==> src/rtl/tx_buf_frame_reader.sv <==
// TX frame buffer reader: streams committed frames to the MAC and releases space.
// Optional TX_FRAME_STATS_EN adds frame and descriptor-error counters.
module tx_buf_frame_reader #(
  parameter int MAX_FRAME_BYTES = 1518,
  parameter int RD_LATENCY      = 2
) (
  input  logic        clk,
  input  logic        reset_n,
  input  logic [9:0]  commited_wr_addr,
  output logic [9:0]  rd_addr,
  input  logic [63:0] rd_data,
  output logic [63:0] mac_data,
  output logic [7:0]  mac_keep,
  output logic        mac_valid,
  output logic        mac_last,
  input  logic        mac_ready,
  output logic [9:0]  commited_rd_addr,
  output logic        desc_err
`ifdef TX_FRAME_STATS_EN
  ,
  output logic [31:0] tx_frame_cnt,
  output logic [15:0] tx_err_cnt
`endif
);

  typedef enum logic [1:0] {
    s_idle,
    s_desc_wait,
    s_data,
    s_commit
  } state_t;

  localparam logic [3:0] LAT = 4'(RD_LATENCY);

  state_t state;
  logic [9:0] base;
  logic [9:0] rd_ptr;
  logic [7:0] rem;
  logic [7:0] keep_last;
  logic [3:0] wcnt;
  logic [RD_LATENCY:0] vld;
  logic [RD_LATENCY:0] lastp;
  logic [2:0] infl;
  logic [2:0] cnt;
  logic [1:0] wp;
  logic [1:0] rp;

  logic [63:0] f_data [4];
  logic [7:0]  f_keep [4];
  logic [3:0]  f_last;

  logic [15:0] len;
  logic        len_bad;
  logic [7:0]  n_words;
  logic [7:0]  kmask;
  logic [3:0]  occ;
  logic        pop;
  logic        push;
  logic        push_last;
  logic        issue;

  assign len     = rd_data[15:0];
  assign len_bad = (len == 16'd0) || (len > 16'(MAX_FRAME_BYTES));
  assign n_words = len[10:3] + {7'd0, |len[2:0]};
  assign kmask   = (len[2:0] == 3'd0) ? 8'hFF
                 : 8'hFF >> (4'd8 - {1'b0, len[2:0]});

  assign mac_valid = (cnt != 3'd0);
  assign mac_data  = mac_valid ? f_data[rp] : 64'd0;
  assign mac_keep  = mac_valid ? f_keep[rp] : 8'd0;
  assign mac_last  = mac_valid & f_last[rp];

  assign pop       = mac_valid & mac_ready;
  assign push      = vld[RD_LATENCY];
  assign push_last = lastp[RD_LATENCY];
  // A beat leaving this cycle frees its slot for a new read.
  assign occ   = {1'b0, cnt} + {1'b0, infl};
  assign issue = (state == s_data) && (rem != 8'd0)
              && ((occ - {3'd0, pop}) < 4'd4);

  always_ff @(posedge clk or negedge reset_n) begin
    if (!reset_n) begin
      state            <= s_idle;
      rd_addr          <= 10'd0;
      commited_rd_addr <= 10'd0;
      desc_err         <= 1'b0;
      base             <= 10'd0;
      rd_ptr           <= 10'd0;
      rem              <= 8'd0;
      keep_last        <= 8'd0;
      wcnt             <= 4'd0;
      vld              <= '0;
      lastp            <= '0;
      infl             <= 3'd0;
    end else begin
      desc_err <= 1'b0;
      vld      <= {vld[RD_LATENCY-1:0], issue};
      lastp    <= {lastp[RD_LATENCY-1:0], issue && (rem == 8'd1)};
      infl     <= infl + {2'd0, issue} - {2'd0, push};
      if (issue) begin
        rd_addr <= rd_ptr;
        rd_ptr  <= rd_ptr + 10'd1;
        rem     <= rem - 8'd1;
      end
      unique case (state)
        s_idle: begin
          if (commited_wr_addr != commited_rd_addr) begin
            rd_addr <= commited_rd_addr;
            base    <= commited_rd_addr;
            wcnt    <= 4'd0;
            state   <= s_desc_wait;
          end
        end
        s_desc_wait: begin
          if (wcnt == LAT) begin
            if (len_bad) begin
              desc_err         <= 1'b1;
              commited_rd_addr <= base + 10'd1;
              state            <= s_idle;
            end else begin
              rem       <= n_words;
              keep_last <= kmask;
              rd_ptr    <= base + 10'd1;
              state     <= s_data;
            end
          end else begin
            wcnt <= wcnt + 4'd1;
          end
        end
        s_data: begin
          if (pop && mac_last) state <= s_commit;
        end
        s_commit: begin
          commited_rd_addr <= rd_ptr;
          state            <= s_idle;
        end
      endcase
    end
  end

  always_ff @(posedge clk or negedge reset_n) begin
    if (!reset_n) begin
      cnt <= 3'd0;
      wp  <= 2'd0;
      rp  <= 2'd0;
    end else begin
      if (push) wp <= wp + 2'd1;
      if (pop)  rp <= rp + 2'd1;
      cnt <= cnt + {2'd0, push} - {2'd0, pop};
    end
  end

  // Storage needs no reset; outputs are gated by mac_valid.
  always_ff @(posedge clk) begin
    if (push) begin
      f_data[wp] <= rd_data;
      f_keep[wp] <= push_last ? keep_last : 8'hFF;
      f_last[wp] <= push_last;
    end
  end

`ifdef TX_FRAME_STATS_EN
  always_ff @(posedge clk or negedge reset_n) begin
    if (!reset_n) begin
      tx_frame_cnt <= 32'd0;
      tx_err_cnt   <= 16'd0;
    end else begin
      if (state == s_commit) tx_frame_cnt <= tx_frame_cnt + 32'd1;
      if (desc_err)          tx_err_cnt   <= tx_err_cnt + 16'd1;
    end
  end
`endif

endmodule
==> config.mk <==
export PLATFORM = asap7
export DESIGN_NAME = tx_buf_frame_reader
export DESIGN_NICKNAME = d
export VERILOG_FILES = /design/src/rtl/tx_buf_frame_reader.sv
export SDC_FILE = /design/constraint.sdc
export NUM_CORES = 1
export LEC_CHECK = 0
export BUFFER_PORTS_ARGS = -buffer_cell BUFx2_ASAP7_75t_R
export CAP_MARGIN = 20
export CORE_MARGIN = 3
export CORE_UTILIZATION = 30
export CORNER = WC
export DETAILED_ROUTE_END_ITERATION = 6
export PLACE_DENSITY = 0.58
export SYNTH_ARGS = -nofsm -noshare
export SYNTH_HDL_FRONTEND = slang
export SYNTH_SLANG_ARGS = --single-unit
==> constraint.sdc <==
# times in ps, capacitances in fF
create_clock -name clk -period 617 [get_ports clk]
set_clock_uncertainty 15 [all_clocks]
set_input_delay 30.85 -clock clk [delete_from_list [all_inputs] [get_ports clk]]
set_output_delay 30.85 -clock clk [all_outputs]
set_load 5 [all_outputs]
* Word level (Yosys, flattened, before mapping)
Memories as Yosys holds them, arrays and structs flattened.
Index checks and enable logic that the tools add are counted.
W data, S select, Z words.
** Word-level totals
- Register bits :: 83
- Bits in latches :: 0
- Memory bits (writable) :: 288
- Memory bits (read-only) :: 0
- Input port bits :: 77
- Output and inout port bits :: 95
- Memories kept :: 2
** Operators by class
- Add/sub/neg operators :: 14
- Multiply operators :: 0
- Div/mod/pow operators :: 0
- Order comparisons :: 5
- Eq/ne operators :: 11
- Shift-type cells :: 1
- Muxes and demuxes :: 36
- Bitwise operators :: 3
- Reduce and logical (&&, ||, !) cells :: 19
** Memory list
- f_data :: depth 4, bits a word 64, read ports 1, clocked after memory_dff 0, wr ports 1, RTL line 48 : logic [63:0] f_data [4];
- f_keep :: depth 4, bits a word 8, read ports 1, clocked after memory_dff 0, wr ports 1, RTL line 49 : logic [7:0] f_keep [4];
** Operators by type and width (count)
- $mux W10 :: 9
- $mux W64 :: 1
- $mux W8 :: 7
- $add A10 B1 Y10 const B :: 2
- $pmux W10 S2 :: 1
- $gt A16 B11 Y1 const B :: 1
- $logic_not A16 Y1 :: 1
- $reduce_and A3 Y1 :: 4
- $ne A10 B10 Y1 :: 1
- $add A8 B1 Y8 :: 1
- $eq A8 B1 Y1 const B :: 1
- $mux W2 :: 4
- $mux W4 :: 2
- $ne A2 B2 Y1 const B :: 4
- $pmux W2 S4 :: 1
- $pmux W4 S2 :: 1
- $reduce_bool A8 Y1 :: 1
- $shr A8 B4 Y8 const A :: 1
- $sub A8 B1 Y8 const B :: 1
- $mux W1 :: 7
- $add A3 B1 Y3 :: 2
- $lt A2 B3 Y1 const B :: 2
- $sub A3 B1 Y3 :: 2
- $logic_and A1 B1 Y1 :: 5
- other kinds (23) :: 27

* Longest topological paths before layout
Gate-level depths: netlist (run 1).
- Depth after elaboration :: 9
- Mapped depth :: 11
- Mapped depth without buffers :: 8

* Worst setup path after synthesis (run 1)
Ideal clock, no wire load.
- Kind :: reg2reg
- Start :: reg infl[1]
- End :: reg infl[1]
- Arrival :: 533.7 ps
- Setup slack :: 31.5 ps
- Stages on the path, launching flop included :: 11
- Period minus slack after synthesis :: 585.5 ps
- Cells stage by stage :: DFFASRHQNx1 > AOI211x1 > AND2x2 > OR5x1 > BUFx6f > INVx5 > BUFx12f > XNOR2x2 > AND2x2 > FAx1 > INVx1
** Between the ends
- Longest elaborated chain between the ends :: 6
** RTL lines
- start: declaration :: RTL line 43 : logic [2:0] infl;
- start signal: assignment :: RTL line 99 : infl <= infl + {2'd0, issue} - {2'd0, push};
- $add A3 B3 Y4 :: RTL line 77 : assign occ = {1'b0, cnt} + {1'b0, infl};
- $sub A4 B1 Y4 :: RTL line 79 : && ((occ - {3'd0, pop}) < 4'd4);
- $lt A4 B3 Y1 :: RTL line 79
- $logic_and A1 B1 Y1 :: RTL line 79
- via issue :: RTL line 60 : logic issue;
- $add A3 B1 Y3 :: RTL line 99
- $sub A3 B1 Y3 :: RTL line 99
The timed path passes the listed nets, and every way through them passes these cells.
A chain may end at the register's enable or synchronous reset.

* Final worst setup path (run 1)
- Start :: reg rp[0]
- End :: out mac_data[40]
** Between the ends
- Longest elaborated chain between the ends :: 2
** RTL lines
- start: declaration :: RTL line 46 : logic [1:0] rp;
- start signal: assignment :: RTL line 148 : if (pop) rp <= rp + 2'd1;
- $mem_v2 Z4 W64
- $mux W64 :: RTL line 69 : assign mac_data = mac_valid ? f_data[rp] : 64'd0;
- end: declaration :: RTL line 12 : output logic [63:0] mac_data,
No other way between the ends.

==> results of run 1 <==
==> metrics by stage <==
| stage | cells | power, µW | hold slack, ps | util, % |
|---|---|---|---|---|
| 4_1_cts | 2762 | 1746 | 2.041 | 36.14 |
| 2_1_floorplan | 2066 | 1197 | -12.40 | - |
| 5_1_grt | 2765 | 1798 | 4.457 | 36.20 |
| 6_report | 2765 | 1736 | 7.866 | 36.20 |
| 3_3_place_gp | 2403 | 1278 | 52.30 | 32.26 |
| 3_5_place_dp | 2403 | 1286 | 53.05 | 32.26 |
==> per-layer routing <==
metal	vias to the layer above	routed length (µm)	share of wire, %	global-route usage, %
M1	7451	-	-	-
M2	10502	2680	42	14.09
M3	850	2980	46	11.63
M4	131	573	8.9	1.825
M5	2	180	2.8	1.073
M6	0	0	0	0
M7	-	0	0	0
==> critical path, cell delays in order, from the launching register on <==
cell and delay [ps]:
DFFASRHQNx1 98, BUFx6f 52, BUFx8 77, NAND2x1 25, OA211x2 59, OA21x2 37
BUFx2 41
==> flip-flops by register name, summed over array words and instances, names as in the netlist <==
register and flops:
commited_rd_addr 10, keep_last 8, f_data 256, lastp 3, wp 2, f_keep 32, rp 2, f_last 4
cnt 3, rd_ptr 10, base 10, rd_addr 10, vld 3, wcnt 4, infl 3, state 2
rem 8, desc_err 1
==> cell usage after synthesis (all sizes together), types with 11 or more instances <==
cell	count	share of area (%)
BUF	153	4.5
AOI21	23	1.0
AND4	11	0.43
DFFASRHQN	79	12
AND3	21	0.71
AO21	283	9.6
NOR2	147	5.0
INV	203	3.4
OA21	131	5.2
XNOR2	26	1.6
DFFHQN	292	33
AND2	147	5.0
XOR2	21	1.3
NAND2	197	6.6
OR2	18	0.61
OR3	23	0.78
OA211	158	7.1
==> cells by family (layout without fill, tap and decap cells) <==
family                   Yosys count  count (layout)  synth area share [%]
AND/OR/NAND/NOR                  585             585                 20.10
buffers and inverters            356             784                 7.935
flip-flops                       371             371                 44.36
XOR/XNOR                          47              47                 2.922
AO/OA/AOI/OAI                    625             625                 24.49
adder cells (fa/ha/maj)            3               3                0.1798
other                              1              79               0.01686
==> repair_timing <==
item / 4_1_cts / 5_1_grt
setup endpoints to repair: 63 / 63
setup buffers: 1 / 3
gates cloned: 0 / 0
endpoints found under the hold margin: 325 / 0
hold buffers: 318 / 0
==> layout make-up <==
cell class / instances / share of cell area, %
tie: 79 / 1.114
sequential: 371 / 37.11
clock buffer: 33 / 2.783
timing repair buffer: 541 / 13.29
multi-input combinational: 1260 / 39.89
inverter: 203 / 2.891
clock inverter: 7 / 0.3714
tap: 271 / 2.548
==> worst max-delay path by stage <==
stage | start | cells past startpoint | to
after floorplan | infl[1] | 10 | infl[1]
after global placement | cnt[1] | 7 | rd_ptr[9]
after CTS | rp[0] | 6 | mac_data[9]
after global routing | rp[0] | 6 | mac_data[61]
final | rp[0] | 6 | mac_data[40]
after detailed placement | cnt[1] | 7 | rd_ptr[9]
==> power by group through the flow <==
stage	Clock [µW]	Sequential (µW)	Combinational, µW
after floorplan	0	698	500
after global placement	0	709	570
after detailed placement	0	711	575
after CTS	450	693	602
after global routing	467	697	633
final	442	693	601
==> metrics.md, run 1 <==
| Metric | Value |
|---|---|
| FF/Latch Area | 115.1 µm² |
| I/O pin count | 172 |
| Slew Limit Fails | 0 |
| Final worst setup slack | 10.81 ps |
| Core Area | 856.6 µm² |
| Headroom to the max-slew limit | 19.96% |
| Fin area | 310.1 µm² |
| Remaining DRCs | 0 |
| FF-to-FF path depth | 8 |
| Number of DRC markers in iteration 0 | 456 |
| Area grow syn2layout | 19.54% |
| Row count | 108 |
| Asr flop ratio synth | 21.29% |
| Worst Setup End Kind | primary output |
| Die height | 35.41 µm |
| Netlist cell types | 40 |
| Multi-input logic area | 123.7 µm² |
| WP data arrival | 560 ps |
| Vias | 18.94k |
| Routed WL per cell | 2.320 µm |
| Max FO, Critical Path | 48 |
| Worst-path clk slew | 24 ps |
| Post-layout min period | 606.2 ps |
| Achievable Freq | 1650 MHz |
| Largest net degree at the start of global routing | 75 |
| Clock power frac | 25.4% |
| Lkg Pwr | 4.172 µW |
| Fillers | 4000 |
| Reg2Reg Setup Slack | 32 ps |
| DP Worst Slack | 44.90 ps |
| CTS buffer count | 24 |
| Area of the die | 1254 µm² |
| Die width | 35.41 µm |
| Clock sink count | 371 |
| Yosys warning count | 1 |
| Max Cap Violations | 0 |
| Root buf cell | BUFx8 |
| Total grt overflow | 0 |
| Critical path required time | 571 ps |
| DR pass1 iterations | 4 |
| Endpoints failing setup | 0 |
| Nets@finish | 2558 |
| Final setup TNS | 0 ps |
| Layout cell share with drive strength beyond 1 | 43.62% |
| Max clock buf depth | 3 |
| Final period util | 98.25% |
| Syn Std Cell Area | 259.4 µm² |
| Initial core utilization | 30.29% |
| Switch Pwr | 565.5 µW |
| Sw Share | 32.58% |
| Pwr dens | 5596 nW/µm² |
| Worst Setup Start Kind | flop |
| Max VDD drop | 2119 µV |
| Mapped Cells | 1988 |
| Register area share after synthesis | 44.36% |
| Internal Pwr Total | 1166 µW |
| Final Hold Violating Endpoints | 0 |
| N_diodes | 0 |
| Mean Syn Cell Area | 0.1305 µm² |
| CTS tree | built |
| Reg-to-Reg End | rd_ptr[9] |
| Status | finished clean |
| Combinational share of power | 34.6% |
| Worst r2r src | cnt[1] |
| FF+latch count, synth | 371 |
| Sequential power share | 40.0% |
| Commonest non-fill, non-tap cells in the layout | BUFx2, DFFHQNx1, AO21x1 |
| Placer's final routability congestion estimate | 0.5358 |
| Top_reg_cell synth | DFFHQNx1 |
| Antenna Nets Post-Route | 0 |
| RSZ-0062 raised after global routing | true |
| Routed wire length | 6415 µm |
| H-Tree Depth | 1 |
| HPWL Detailed | 4067 µm |
| Via density | 6.848 |
| Most common cell after layout, fill and taps aside | BUFx2 |
| HP Class | in2async |
| Dpl cell area | 276.3 µm² |
| GRT Resource Usage Total | 5.909% |
| Port Buffer Count | 171 |
| Worst Tran Pin Value | 256.1 ps |
| Vias in the first global route | 17.70k |
| WS Path Type | reg2out |
| Skew-Pair Late Insertion Delay | 138 ps |
| Global-route wire length before repair | 9760 µm |
(Power assumes the default switching activity.)
==> run 2: changes to the inputs <==
CTS_BUF_LIST = BUFx2_ASAP7_75t_R BUFx4_ASAP7_75t_R BUFx8_ASAP7_75t_R   (was unset)
==> run 2 against run 1 <==
Against the previous run:
- sequential cell count stayed put
- wire length is 1.2% higher
- final area is 0.76% higher
- core utilization is 0.28 points higher
- via count is 1.1% higher
- worst hold slack worse by 3.8 ps
- critical path depth stayed put
- maximum frequency is 1.8% higher
- worst setup slack better by 11 ps
- clock-buffer cell count is 53 higher
- sequential power hardly changed
- final cell count is 1.0% higher
==> metrics.md, run 2 (same netlist as run 1, synthesis figures left out) <==
| Metric | Value |
|---|---|
| Status | finished clean |
| Vias | 19.14k |
| Worst Setup Start Kind | flop |
| Core Area | 856.6 µm² |
| Skew-Pair Late Insertion Delay | 129 ps |
| Max FO, Critical Path | 48 |
| Final setup TNS | 0 ps |
| Port Buffer Count | 171 |
| Final period util | 96.51% |
| Final Hold Violating Endpoints | 0 |
| FF/Latch Area | 115.1 µm² |
| Post-layout min period | 595.4 ps |
| Worst-path clk slew | 20 ps |
| I/O pin count | 172 |
| Critical path required time | 571 ps |
| Die height | 35.41 µm |
| Largest net degree at the start of global routing | 75 |
| Endpoints failing setup | 0 |
| Headroom to the max-slew limit | 21.32% |
| Nets@finish | 2560 |
| Lkg Pwr | 4.185 µW |
| WS Path Type | reg2out |
| Slew Limit Fails | 0 |
| Routed WL per cell | 2.322 µm |
| Max VDD drop | 2069 µV |
| HPWL Detailed | 4067 µm |
| Multi-input logic area | 123.7 µm² |
| RSZ-0062 raised after global routing | true |
| Max Cap Violations | 0 |
| N_diodes | 0 |
| FF-to-FF path depth | 8 |
| GRT Resource Usage Total | 6.004% |
| Routed wire length | 6489 µm |
| Worst Setup End Kind | primary output |
| Commonest non-fill, non-tap cells in the layout | BUFx2, DFFHQNx1, AO21x1 |
| Most common cell after layout, fill and taps aside | BUFx2 |
| HP Class | in2reg |
| Top reg by flops | f_data |
| Global-route wire length before repair | 9842 µm |
| Via density | 6.852 |
| Dpl cells | 2403 |
| Max reg flops | 256 |
| Achievable Freq | 1679 MHz |
| Row count | 108 |
| H-Tree Depth | 2 |
| Fillers | 4014 |
| Root buf cell | BUFx8 |
| Clock sink count | 371 |
| Vias in the first global route | 17.87k |
| Total grt overflow | 0 |
| Layout cell share with drive strength beyond 1 | 44.27% |
| Remaining DRCs | 0 |
| Top Registers | f_data (256), f_keep (32) |
| WP data arrival | 550 ps |
| Antenna Nets Post-Route | 0 |
| Hold depth | 4 |
| Worst Tran Pin Value | 251.8 ps |
| Pwr dens | 5799 nW/µm² |
| Dpl cell area | 276.3 µm² |
| Fin area | 312.5 µm² |
| CTS buffer count | 50 |
| Number of DRC markers in iteration 0 | 421 |
| Non-filler instance count after layout | 2794 |
| Placer's final routability congestion estimate | 0.5358 |
| Area of the die | 1254 µm² |
| Max clock buf depth | 3 |
| CTS tree | built |
| DR pass1 iterations | 4 |
| Area grow syn2layout | 20.45% |
| Initial core utilization | 30.29% |
| Pwr Total | 1812 µW |
| Die width | 35.41 µm |
[run 2: repair_timing]
action	CTS	global route
hold buffers	294	2
setup buffers	1	1
hold endpoints to repair	321	2
endpoints found under the setup margin	63	66
[run 2: layout make-up]
| cell class | count | share of cell area, % |
|---|---|---|
| tap | 271 | 2.529 |
| timing repair buffer | 517 | 12.62 |
| tie | 79 | 1.106 |
| clock inverter | 7 | 0.3266 |
| clock buffer | 86 | 4.129 |
| sequential | 371 | 36.83 |
| inverter | 203 | 2.869 |
| multi-input combinational | 1260 | 39.59 |
[run 2: worst paths after layout]
path	startpoint	to	slack (ps)
max	rp[0]	mac_data[28]	22
min	rd_data[9]	f_data[2][9]	4
max reg2reg	cnt[1]	rd_ptr[9]	34
min reg2reg	vld[1]	vld[2]	50
max in group asynchronous	reset_n	rem[1]	513
min in group asynchronous	reset_n	base[6]	17
[run 2: metrics by stage]
stage                     setup slack (ps)  hold WS (ps)  utilization [%]
after floorplan                      31.47        -12.40                -
after global placement               44.66         52.30            32.26
after detailed placement             44.90         53.05            32.26
after CTS                            3.044        0.2045            36.41
after global routing                -1.473        0.6261            36.48
final                                21.55         4.050            36.48
[run 2: routing by layer]
metal  track usage (%)  wire [µm]  up-vias
M6                   0          0        0
M1                   -          -     7481
M3               11.59       2971      940
M4               1.949        624      156
M5               1.299        192        0
M7                   0          0        -
M2               14.31       2701    10567
[run 2: worst max-delay path: stages, from the launching register on]
cell	delay, ps
DFFASRHQNx1	97
BUFx6f	54
BUFx6f	72
NAND2x1	24
OA211x2	59
OA21x2	39
BUFx2	41
[run 2: power by group]
part	switching (µW)	internal (µW)
clock	211	307
sequential	54.7	638
combinational	305	291
==> run 3: changes to the inputs <==
==> constraint.sdc (replaced) <==
# times in ps, capacitances in fF
create_clock -name clk -period 617 [get_ports clk]
set_clock_uncertainty 15 [all_clocks]
set_input_delay 61.7 -clock clk [delete_from_list [all_inputs] [get_ports clk]]
set_output_delay 61.7 -clock clk [all_outputs]
set_load 5 [all_outputs]
==> run 3 against run 2 <==
Against the previous run:
- clock power fell by 5.0%
- worst setup slack lost 1.3 ps
- register-to-register slack lost 5 ps
- total power shrank 1.8%
- global-route usage fell by 0.073 points
- sequential power is essentially flat
- critical path depth did not move
- non-clock buffer count down 121
- clock-buffer cell count fell by 9
- maximum frequency fell by 0.22%
- critical path type unchanged
- combinational power fell by 1%
==> metrics.md, run 3 (same netlist as run 1, synthesis figures left out) <==
| Metric | Value |
|---|---|
| Clock sink count | 371 |
| Vias | 18.59k |
| Pwr dens | 5888 nW/µm² |
| Lkg Pwr | 3.976 µW |
| Vias in the first global route | 17.08k |
| N_diodes | 0 |
| Port Buffer Count | 171 |
| CP cell instances | BUFx2 -> INVx1 -> OR3x1 -> BUFx8 -> OA21x2 -> BUFx2 |
| Endpoints failing setup | 0 |
| Largest net degree at the start of global routing | 75 |
| Top reg by flops | f_data |
| Reg2Reg Setup Slack | 30 ps |
| Root buf cell | BUFx8 |
| Core Area | 856.6 µm² |
| Initial core utilization | 30.29% |
| CTS tree | built |
| Final period util | 96.72% |
| Row count | 108 |
| Routed wire length | 6386 µm |
| Layout cell share with drive strength beyond 1 | 41.25% |
| Slew Limit Fails | 0 |
| Total grt overflow | 0 |
| Final setup TNS | 0 ps |
| Remaining DRCs | 0 |
| Max Cap Violations | 0 |
| Hold Startpoint | rd_data[8] |
| Worst-path clk slew | 21 ps |
| Global-route wire length before repair | 9637 µm |
| HP Class | in2reg |
| Headroom to the max-slew limit | 22.43% |
| Worst Setup Start Kind | flop |
| M3 wire length | 2892 µm |
| Final worst setup slack | 20.26 ps |
| Antenna Nets Post-Route | 0 |
| Crit-path slowest cell | DFFASRHQNx1 |
| WS Path Type | reg2out |
| Crit-path leading delay family | buffers and inverters |
| Final Util | 35.28% |
| Area of the die | 1254 µm² |
| Status | finished clean |
| Worst Setup End Kind | primary output |
| CP peak stage delay | 88 ps |
| CTS buffer count | 48 |
| Post-layout min period | 596.7 ps |
| H-Tree Depth | 2 |
| Max clock buf depth | 3 |
| Die height | 35.41 µm |
| Most common cell after layout, fill and taps aside | BUFx2 |
| Die width | 35.41 µm |
| Routed WL per cell | 2.397 µm |
| Skew-Pair Late Insertion Delay | 128 ps |
| Placer's final routability congestion estimate | 0.5469 |
| Worst Tran Pin Value | 248.2 ps |
| Top Registers | f_data (256), f_keep (32) |
| Commonest non-fill, non-tap cells in the layout | BUFx2, DFFHQNx1, AO21x1 |
| DP Worst Slack | 40.33 ps |
| FF-to-FF path depth | 8 |
| WP data arrival | 520 ps |
| Critical path required time | 540 ps |
| Hold depth | 3 |
| Nets@finish | 2437 |
| GRT Resource Usage Total | 5.931% |
| M2 Wirelength | 2671 µm |
| WP buf/inv | 4 |
| I/O pin count | 172 |
| Number of DRC markers in iteration 0 | 402 |
| Via density | 6.977 |
| Routed wl M4 | 608 µm |
| Max VDD drop | 2233 µV |
| RSZ-0062 raised after global routing | false |
| Final Hold Violating Endpoints | 0 |
| Reg-to-Reg End | rd_ptr[9] |
| HPWL Detailed | 4134 µm |
| Most common cell on crit path | BUFx2 |
| Max FO, Critical Path | 44 |
| Worst r2r src | cnt[1] |
| Achievable Freq | 1676 MHz |
| Area grow syn2layout | 16.49% |
| Max reg flops | 256 |
| WHS Endpoint | f_data[0][8] |
| DR pass1 iterations | 4 |
run 3: cell types whose count changed in the layout (fill, tap and decap cells not counted), sizes merged:
cell	delta
CKINVDC	-1
BUF	-130
INV	+1
run 3: worst max path at each step:
stage	from	end	slack, ps	depth (start not counted)
floorplan	infl[1]	infl[1]	31	10
global placement	cnt[1]	rd_ptr[9]	43	7
detailed placement	cnt[1]	rd_ptr[9]	40	7
CTS	cnt[0]	mac_last	0.3	6
global route	rp[0]	mac_data[45]	0.7	6
finish	cnt[1]	mac_data[33]	20	6
run 3: timing repair:
item,4_1_cts,5_1_grt
resized for setup,11,14
setup buffers,1,4
hold buffers,160,7
hold endpoints to repair,288,7
endpoints found under the setup margin,73,66
run 3: layout make-up:
cell class              instances  area (µm²)
clock buffers                  77       11.94
flip-flops and latches        371       115.1
repair buffers                396       30.37
clock inverters                 7      0.7582
well taps                     271       7.902
tie cells                      79       3.455
inverters                     203       8.981
fillers                      4016       554.4
multi-input cells            1260       123.7
run 3: metal layers:
metal / vias to the layer above / part of all wire [%] / GRT usage, %
M7: - / 0 / 0
M6: 0 / 0 / 0
M5: 0 / 3.4 / 1.455
M4: 156 / 9.5 / 2.060
M3: 930 / 45 / 11.34
M2: 10274 / 42 / 13.99
M1: 7227 / - / -
run 3: report_power, final:
part | total, µW | switching, µW | internal, µW
clock network | 493 | 206 | 287
logic | 591 | 303 | 285
registers | 695 | 56.5 | 638
total | 1780 | 566 | 1210
run 3: stage by stage:
step	hold WS (ps)	std cells	cell area (µm²)	total power [µW]
4_1_cts	0.02713	2653	301.1	1787
3_3_place_gp	53.65	2408	276.5	1282
6_report	7.719	2664	302.2	1779
3_5_place_dp	53.28	2408	276.5	1287
2_1_floorplan	18.45	2066	262.8	1197
5_1_grt	0.02952	2664	302.2	1846
run 3: worst min-delay path: stages:
cell    delay (ps)
BUFx2           24
BUFx2           41
AO21x1          38
